[src/rtl/alu_seq.sv]
// Single-operation command sequencer in front of the alu block: accepts a request, issues it,
// waits for alu_ack (with timeout) and returns result, flags and an error bit.
module alu_seq #(
    parameter int unsigned TIMEOUT  = 16,
    parameter logic [8:0]  IDLE_SEL = 9'h100
) (
    input  logic        clk,
    input  logic        rst,
    input  logic        req_valid,
    output logic        req_ready,
    input  logic [31:0] req_a,
    input  logic [31:0] req_b,
    input  logic [8:0]  req_fnct,
    output logic        rsp_valid,
    input  logic        rsp_ready,
    output logic [31:0] rsp_data,
    output logic [3:0]  rsp_flags,
    output logic        rsp_err,
    output logic [31:0] alu_inp_a,
    output logic [31:0] alu_inp_b,
    output logic [8:0]  alu_fnct_sel,
    input  logic [31:0] alu_out,
    input  logic        alu_cf,
    input  logic        alu_nf,
    input  logic        alu_zf,
    input  logic        alu_vf,
    input  logic        alu_ack,
    output logic        stray_ack
);

    localparam int unsigned TimerW = $clog2(TIMEOUT);

    typedef enum logic [1:0] {StIdle, StWait, StResp} state_e;

    state_e              state_q;
    logic [TimerW-1:0]   timer_q;

    assign req_ready = (state_q == StIdle);

    always_ff @(posedge clk) begin
        if (rst) begin
            state_q      <= StIdle;
            timer_q      <= '0;
            rsp_valid    <= 1'b0;
            rsp_data     <= '0;
            rsp_flags    <= '0;
            rsp_err      <= 1'b0;
            alu_inp_a    <= '0;
            alu_inp_b    <= '0;
            alu_fnct_sel <= IDLE_SEL;
            stray_ack    <= 1'b0;
        end else begin
            // An ack with nothing in flight is only recorded, never turned into a response.
            if (alu_ack && state_q != StWait) begin
                stray_ack <= 1'b1;
            end

            unique case (state_q)
                StIdle: begin
                    if (req_valid) begin
                        if (req_fnct != IDLE_SEL) begin
                            alu_inp_a    <= req_a;
                            alu_inp_b    <= req_b;
                            alu_fnct_sel <= req_fnct;
                            timer_q      <= '0;
                            state_q      <= StWait;
                        end else begin
                            rsp_err   <= 1'b1;
                            rsp_data  <= '0;
                            rsp_flags <= '0;
                            rsp_valid <= 1'b1;
                            state_q   <= StResp;
                        end
                    end
                end
                StWait: begin
                    // Ack takes priority over a coincident timeout.
                    if (alu_ack) begin
                        rsp_data     <= alu_out;
                        rsp_flags    <= {alu_cf, alu_nf, alu_zf, alu_vf};
                        rsp_err      <= 1'b0;
                        rsp_valid    <= 1'b1;
                        alu_fnct_sel <= IDLE_SEL;
                        state_q      <= StResp;
                    end else if (timer_q == TimerW'(TIMEOUT - 1)) begin
                        rsp_data     <= '0;
                        rsp_flags    <= '0;
                        rsp_err      <= 1'b1;
                        rsp_valid    <= 1'b1;
                        alu_fnct_sel <= IDLE_SEL;
                        state_q      <= StResp;
                    end else begin
                        timer_q <= timer_q + 1'b1;
                    end
                end
                StResp: begin
                    if (rsp_ready) begin
                        rsp_valid <= 1'b0;
                        state_q   <= StIdle;
                    end
                end
                default: begin
                    state_q <= StIdle;
                end
            endcase
        end
    end

endmodule

[config.mk]
export PLATFORM = asap7
export DESIGN_NAME = alu_seq
export DESIGN_NICKNAME = d
export VERILOG_FILES = /design/src/rtl/alu_seq.sv
export SDC_FILE = /design/constraint.sdc
export NUM_CORES = 1
export LEC_CHECK = 0
export BUFFER_PORTS_ARGS = -buffer_cell BUFx2_ASAP7_75t_R
export CAP_MARGIN = 20
export CORE_AREA = 1 1 12.4 12.6
export CORNER = BC
export CTS_BUF_LIST = BUFx16f_ASAP7_75t_R
export CTS_CLUSTER_DIAMETER = 50
export DETAILED_ROUTE_END_ITERATION = 7
export DIE_AREA = 0 0 13.4 13.6
export PLACE_DENSITY = 0.89
export SLEW_MARGIN = 40
export SYNTH_ARGS = -nofsm -noshare
export SYNTH_HDL_FRONTEND = slang
export SYNTH_SLANG_ARGS = --single-unit
[constraint.sdc]
# times in ps, capacitances in fF
create_clock -name clk -period 380 [get_ports clk]
set_input_delay 19 -clock clk [delete_from_list [all_inputs] [get_ports clk]]
set_output_delay 19 -clock clk [all_outputs]
set_load 5 [all_outputs]
## Word-level counts from Yosys, hierarchy flattened

Cells that the tools add are included.

- Register bits: 118

- Add/subtract/negate cells: 1
- Equality and inequality tests: 12
- Mux-type cells: 34
- Reduce and logical (&&, ||, !) cells: 10

Operators by type and width:

| cell | number |
|---|---|
| two-way mux 32 bit | 4 |
| one-hot mux 32 bit (2 select lines) | 1 |
| two-way mux 9 bit | 4 |
| two-way mux 4 bit | 8 |
| one-hot mux 9 bit (2 select lines) | 1 |
| one-hot mux 4 bit (2 select lines) | 2 |
| two-way mux 2 bit | 5 |
| != test 2 bit, second input constant | 5 |
| AND reduction 5 bit | 2 |
| != test 9 bit, second input constant | 1 |
| AND reduction 4 bit | 2 |
| two-way mux 1 bit | 6 |
| one-hot mux 2 bit (3 select lines) | 1 |
| AND reduction 3 bit | 2 |
| adder 4 x 1 -> 4 bit, second input constant | 1 |
| equality test 4 bit, second input constant | 1 |
| != test 2 x 1 -> 1 bit, second input constant | 2 |
| != test 3 bit, second input constant | 1 |
| one-hot mux 1 bit (3 select lines) | 1 |
| nonzero test 3 bit | 1 |
| equality test 2 x 1 -> 1 bit, second input constant | 1 |
| equality test 2 bit, second input constant | 1 |
| zero test 2 bit | 1 |
| one-hot mux 1 bit (2 select lines) | 1 |
| other kinds (2) | 2 |

## Longest topological paths before layout

Gate-level depths: netlist of run 1.

- Depth in word-level cells: 4
- Mapped depth: 7
- Mapped depth without buffers: 5

## Worst setup path before layout of run 1

Ideal clock, no wire load.

- Path kind: flip-flop to flip-flop
- Start point: register timer_q[0]
- End point: register rsp_data[12]
- Setup time: 9.2 ps
- Data arrival time: 201.8 ps
- Required time: 370.8 ps
- Path slack: 169.0 ps
- Cell stages (with the launch flop): 7
- Path buffers: 1
- Period minus slack after synthesis: 211.0 ps
- Cells stage by stage: DFFHQNx1 -> OR4x1 -> AND4x1 -> AO21x2 -> OR3x2 -> BUFx6f -> AO32x1

- Longest elaborated chain between the ends: 3

RTL lines:

| what | RTL line | source |
|---|---|---|
| from (decl) | 36 | `logic [TimerW-1:0] timer_q;` |
| from (signal assigned) | 93 | `timer_q <= timer_q + 1'b1;` |
| equality test 4 bit | 85 | `end else if (timer_q == TimerW'(TIMEOUT - 1)) begin` |
| != test 3 bit (no line) | - |  |
| AND reduction 4 bit (no line) | - |  |
| to (signal assigned) | 79 | `rsp_data <= alu_out;` |
| to (decl) | 16 | `output logic [31:0] rsp_data,` |

Every way passes these cells.
A chain may end at the register's enable or synchronous reset.

## Worst setup path after layout of run 1

- Start point: register state_q[0]
- End point: register alu_inp_b[15]

- Longest elaborated chain between the ends: 2

RTL lines:

| what | RTL line | source |
|---|---|---|
| from (decl) | 35 | `state_e state_q;` |
| from (signal assigned) | 42 | `state_q <= StIdle;` |
| from (signal assigned) | 66 | `state_q <= StWait;` |
| from (signal assigned) | 72 | `state_q <= StResp;` |
| zero test 2 bit | 58 | `unique case (state_q)` |
| AND reduction 3 bit (no line) | - |  |
| to (signal assigned) | 63 | `alu_inp_b <= req_b;` |
| to (decl) | 20 | `output logic [31:0] alu_inp_b,` |

Every way passes these cells.

==> run_results.csv, run 1 <==
group,metric,value,unit
run_status,outcome,"completed",
power,cell_pwr_density,14990,nW/µm²
hold_path,min-delay-path-class,"input pin to register",
grt,global_route_overflow,0,
yosys,yosys_register_bits,118,
cts,cts_tree,"done",
timing,rsz_0062_raised_after_global_routing,"no",
yosys,synth_top_cell_area_share,51.05,%
place,numPortBuffers,226,
floorplan,placementRows,42,
grt,grt_pass1_vias,6500,
place,gp_congestion,0.5604,
cts,cts_resized,0,
detailed_routing,wl_m2,597,µm
grt,groute.layer.m3.usage,28.39,%
critical_path,end_kind,"register",
detailed_routing,wl_m4,255,µm
timing,fin_skew,5.166,ps
cells_and_area,layout_stage_area_growth_over_the_synthesis_result,49.19,%
floorplan,floorplan.core_area,128.6,µm²
yosys,avgSynthCellArea,0.1304,µm²
timing,fmax,3897,MHz
yosys,yosysSeqAreaShare,51.05,%
timing,slew_headroom,43.49,%
cts,cts_inserted_buffers,17,
critical_path,critical_path.max_stage_delay,75,ps
grt,grt.m4_usage,5.801,%
timing,totalNegativeSetupSlack,0,ps
critical_path,cp_cell_sequence,"AND3x1 > NAND2x1 > BUFx3 > OA211x2",
cells_and_area,design.final.nets,984,
timing,timing.final.crit_period,256.6,ps
grt,grt_first_pass_wirelength,3115,µm
detailed_routing,routed_wl,2018,µm
yosys,syn_nets,631,
grt,grt_busiest_layer,"M3",
timing,final_report_max_slew_violation_count,0,
floorplan,die_area,182.2,µm²
yosys,mappedNetlistArea,67.40,µm²
detailed_routing,vias,6653,
grt,track_usage,13.51,%
cts,cts_max_path_buffers,2,
yosys,yosys_most_used_dff,"DFFHQNx1",
critical_path,worstPathArrival,293,ps
yosys,syn-instance-count,517,
detailed_routing,detail_route.vias_per_cell,6.887,
critical_path,cp_max_delay_cell,"AND3x1",
cts,ctsHoldBuffers,146,
power,max-vdd-ir-drop,6.271,mV
timing,final_hold_violations,0,
yosys,synthDistinctLibCells,25,
cts,cts.repair_timing.setup_buffer_count,0,
floorplan,dieWidth,13.40,µm
place,hpwl,1186,µm
floorplan,die_h,13.60,µm
detailed_routing,detailedRoute.firstIterationViolations,132,
grt,pin_count_of_the_biggest_net_entering_global_routing,107,
flow_run,cap_viol_max_count,0,
cells_and_area,final_layout_size_suffix_gt1_share,54.76,%
timing,period_share,67.53,%
cts,clk_pin_slew,9,ps
floorplan,ios,227,
power,total_leakage_power,60.52,nW
detailed_routing,detail_route.wl_per_cell,2.089,µm
yosys,synth.largest_area_cell,"DFFHQNx1",
critical_path,crit_buf_inv,1,
timing,measured_slew_at_the_worst_slew_check_pin,180.8,ps
grt,use_m2,24.68,%
yosys,synthesis.yosys.warnings,1,
critical_path,ff2ff_setup_slack,123,ps
detailed_routing,m3_wirelength,1002,µm
floorplan,floorplan.initialDensity,52.41,%
critical_path,cp-start-kind,"register",
place,dp_slack,131.7,ps
yosys,post-synth-top-count-cell,"INVx1",
detailed_routing,firstDrtPassIters,4,
critical_path,worst_path_dominant_cell_family,"simple AND/OR/NAND/NOR gates",
detailed_routing,route.detailed.drc,0,
cells_and_area,num_antenna_cells,0,
critical_path,timing.setup.critical_path_class,"register to register",
detailed_routing,antenna_left,0,
cts,tritoncts_num_sinks,118,
critical_path,peak_fanout_along_the_critical_path,49,
cts,cts-root-buf,"BUFx16f",
critical_path,worstPathRequired,417,ps
timing,timing.final.ws_setup,123.4,ps
yosys,yosys-top-cells-count,"INVx1, DFFHQNx1, AO21x1, OA211x2, BUFx2",
cts,clk_latency,46,ps
cts,cts.htree.levels,4,
yosys,synth.area.top_cells,"DFFHQNx1, OA211x2, AO21x1",
yosys,postSynth.asyncResetShare,0,%
timing,setup_viol,0,
[flip-flops by register name, summed over array words and instances (netlist names)]
name,count
rsp_err,1
alu_fnct_sel,9
rsp_valid,1
rsp_data,32
state_q,2
rsp_flags,4
stray_ack,1
alu_inp_b,32
alu_inp_a,32
timer_q,4
[area by class of cell]
| type | instances | area (µm²) |
|---|---|---|
| sequential | 118 | 34.41 |
| fill | 518 | 28.04 |
| timing repair buffer | 377 | 27.56 |
| multi-input combinational | 235 | 24.26 |
| clock buffer | 18 | 5.774 |
| inverter | 121 | 5.307 |
| tap | 84 | 2.449 |
| clock inverter | 13 | 0.8019 |
[tightest hold or removal path, stage by stage]
cell and delay [ps]:
BUFx2 10, BUFx2 15, AOI221x1 13
[cells in the final DEF (no fill, tap or decap)]
cell,count
BUFx2,372
INVx1,124
DFFHQNx1,118
AO21x1,76
OA211x2,66
AO32x1,36
BUFx16f,18
AND3x1,13
NOR2x1,12
INVx3,7
OR3x1,6
BUFx3,5
AND2x2,4
OR4x1,4
NAND2x1,3
INVx2,3
AOI21x1,3
OA21x2,3
AND4x1,1
AO21x2,1
AND2x4,1
OR3x2,1
OA221x2,1
AO33x2,1
OAI21x1,1
AOI221x1,1
AOI211x1,1
[where the power goes]
part / switching (mW) / internal (mW)
combinational: 0.157 / 0.143
clock: 0.229 / 0.443
sequential: 0.0137 / 0.521
total: 0.401 / 1.11
[through the flow]
| stage | power (mW) | std cells | utilization (%) | area (µm²) | hold WS [ps] |
|---|---|---|---|---|---|
| 2_1_floorplan | 0.7335 | 517 | - | 67.40 | 20.29 |
| 6_report | 1.507 | 966 | 78.20 | 100.6 | 1.632 |
| 4_1_cts | 1.504 | 966 | 78.20 | 100.6 | 1.256 |
| 3_5_place_dp | 0.8067 | 789 | 64.81 | 83.34 | 33.46 |
| 3_3_place_gp | 0.8030 | 789 | 64.81 | 83.34 | 33.27 |
| 5_1_grt | 1.538 | 966 | 78.20 | 100.6 | 3.602 |
[kinds of logic after synthesis]
family | share of synthesized area, %
AO/OA/AOI/OAI | 29.94
flip-flops | 51.05
buffers and inverters | 12.96
AND/OR/NAND/NOR | 6.057
[metal layers]
metal	share of wire, %	vias to the layer above
M7	0	-
M6	0	0
M5	8.0	2
M4	13	173
M3	50	661
M2	30	3348
M1	-	2469
[worst paths after layout]
path	start	to	cells past startpoint
min reg2reg	rsp_err	rsp_err	1
min	alu_ack	rsp_err	3
max reg2reg	state_q[0]	alu_inp_b[15]	4
max	state_q[0]	alu_inp_b[15]	4
Note: power is estimated with default switching activity, not from simulation.
==> inputs of run 2 (changes only) <==
CORE_AREA = 1 1 12.9 13.1   (was 1 1 12.4 12.6)
DIE_AREA = 0 0 13.9 14.1   (was 0 0 13.4 13.6)
PLACE_DENSITY = 0.83   (was 0.89)
clock period = 240 ps   (was 380 ps; I/O delays follow)
==> run_results.csv, run 2 (synthesized netlist as in run 1, its figures left out) <==
group,metric,value,unit
cells_and_area,registers_with_the_most_flip_flops,"alu_inp_a (32), alu_inp_b (32), rsp_data (32)",
power,p_int,1.857,mW
power,clock_power_share,46.2,%
floorplan,die_area,196.0,µm²
timing,rsz_0062_raised_after_global_routing,"no",
critical_path,peak_fanout_along_the_critical_path,37,
detailed_routing,detail_route.vias_per_cell,6.651,
detailed_routing,route.detailed.drc,0,
timing,totalNegativeSetupSlack,0,ps
cells_and_area,most_common_cell_after_layout_fill_and_taps_aside,"BUFx2",
cts,cts_inserted_buffers,17,
timing,timing.final.ws_setup,9.371,ps
timing,setup_viol,0,
cts,cts-root-buf,"BUFx16f",
critical_path,crit_buf_inv,0,
floorplan,dieWidth,13.90,µm
cells_and_area,design.final.nets,1084,
critical_path,worst_setup_path_startpoint,"timer_q[1]",
critical_path,worstPathArrival,272,ps
grt,pin_count_of_the_biggest_net_entering_global_routing,79,
power,switching_share,26.75,%
cts,tritoncts_num_sinks,118,
power,share_comb_of_total_power,20.5,%
flow_run,cap_viol_max_count,0,
hold_path,min-delay-path-class,"input pin to register",
critical_path,worstPathRequired,281,ps
critical_path,end_kind,"register",
power,power_frac_seq,33.4,%
floorplan,floorplan.initialDensity,47.98,%
critical_path,cp_cell_sequence,"OR4x1 > AND4x1 > AO21x2 > OR3x2 > AO32x1",
critical_path,worstReg2RegEnd,"rsp_data[8]",
grt,global_route_overflow,0,
timing,final_report_max_slew_violation_count,0,
place,dp_slack,16.66,ps
detailed_routing,antenna_left,0,
power,total_leakage_power,66.53,nW
floorplan,floorplan.core_area,140.5,µm²
cts,clk_latency,49,ps
cells_and_area,fill_cell_total_of_the_finished_layout,510,
power,power.switching,678.3,µW
detailed_routing,vias,7123,
detailed_routing,firstDrtPassIters,4,
critical_path,cp_max_delay_cell,"OR3x2",
place,numPortBuffers,226,
cells_and_area,multi_input_comb_area,24.26,µm²
critical_path,cp-start-kind,"register",
cts,cts_max_path_buffers,2,
power,max-vdd-ir-drop,13.03,mV
place,hpwl,1197,µm
critical_path,worst_path_dominant_cell_family,"simple AND/OR/NAND/NOR gates",
cells_and_area,area.sequential,34.41,µm²
grt,grt_pass1_vias,6488,
place,gp_congestion,0.5827,
detailed_routing,routed_wl,2249,µm
critical_path,rr_worst_depth,5,
critical_path,critical_path_depth_in_cells,5,
critical_path,worst_setup_path_endpoint,"rsp_data[8]",
timing,final_hold_violations,0,
timing,measured_slew_at_the_worst_slew_check_pin,131.7,ps
timing,fin_skew,9.232,ps
critical_path,critical_path.max_stage_delay,54,ps
grt,track_usage,12.34,%
cells_and_area,layout_common_cells,"BUFx2, INVx1, DFFHQNx1, AO21x1, OA211x2",
critical_path,worst_r2r_startpoint,"timer_q[1]",
cells_and_area,layout_stage_area_growth_over_the_synthesis_result,61.76,%
floorplan,ios,227,
detailed_routing,detail_route.wl_per_cell,2.100,µm
cts,cts_resized,0,
cts,cts.htree.levels,4,
cells_and_area,num_antenna_cells,0,
floorplan,die_h,14.10,µm
floorplan,placementRows,44,
timing,hold_ws,2.423,ps
timing,fmax,4336,MHz
cells_and_area,final_layout_size_suffix_gt1_share,59.72,%
power,cell_pwr_density,23260,nW/µm²
detailed_routing,detailedRoute.firstIterationViolations,190,
timing,period_share,96.10,%
timing,slew_headroom,58.83,%
cts,cts_tree,"done",
power,p_total,2.536,mW
critical_path,ff2ff_setup_slack,9,ps
timing,timing.final.crit_period,230.6,ps
grt,grt_first_pass_wirelength,3068,µm
run_status,outcome,"completed",
cts,clk_pin_slew,10,ps
critical_path,timing.setup.critical_path_class,"register to register",
[run 2: what timing repair did]
item,4_1_cts,5_1_grt
hold buffers,167,73
setup buffers,0,0
hold endpoints to repair,114,52
[run 2: worst min-delay path, stage by stage]
cell,delay (ps)
BUFx2,11
BUFx2,12
BUFx2,12
AO32x1,14
[run 2: power groups by stage]
stage                     clock [mW]  combinational [mW]  sequential, mW
after detailed placement           0               0.419           0.861
after global routing            1.20               0.534           0.846
final                           1.17               0.519           0.846
after global placement             0               0.413           0.860
after CTS                       1.17               0.480           0.845
after floorplan                    0               0.303           0.858
[run 2: how the worst min path moves through the flow]
| stage | from | endpoint | cells past startpoint |
|---|---|---|---|
| final | alu_out[15] | rsp_data[15] | 4 |
| after global routing | req_a[11] | alu_inp_a[11] | 3 |
| after CTS | req_b[30] | alu_inp_b[30] | 2 |
| after detailed placement | alu_out[11] | rsp_data[11] | 2 |
| after global placement | alu_out[30] | rsp_data[30] | 2 |
| after floorplan | alu_ack | rsp_err | 1 |
[run 2: cell type report]
class | count | share of cell area (%)
Sequential cell | 118 | 31.56
Inverter | 121 | 4.868
Timing Repair Buffer | 477 | 32.31
Clock inverter | 12 | 0.7756
Tap cell | 88 | 2.354
Clock buffer | 20 | 5.884
Multi-Input combinational cell | 235 | 22.25
[run 2: per-layer routing]
| metal | track usage [%] | share of wire, % | vias to the layer above | wire [µm] |
|---|---|---|---|---|
| M2 | 23.17 | 29 | 3593 | 650 |
| M1 | - | - | 2670 | - |
| M4 | 4.978 | 12 | 167 | 264 |
| M7 | 0 | 0.31 | - | 7 |
| M3 | 25.68 | 52 | 685 | 1169 |
| M6 | 0 | 0 | 4 | 0 |
| M5 | 6.537 | 7.0 | 4 | 158 |
[run 2: through the flow]
| step | utilization [%] | std cells | area (µm²) |
|---|---|---|---|
| CTS | 73.82 | 998 | 103.7 |
| global placement | 59.98 | 799 | 84.27 |
| floorplan | - | 517 | 67.40 |
| global route | 77.60 | 1071 | 109.0 |
| finish | 77.60 | 1071 | 109.0 |
| detailed placement | 59.98 | 799 | 84.27 |
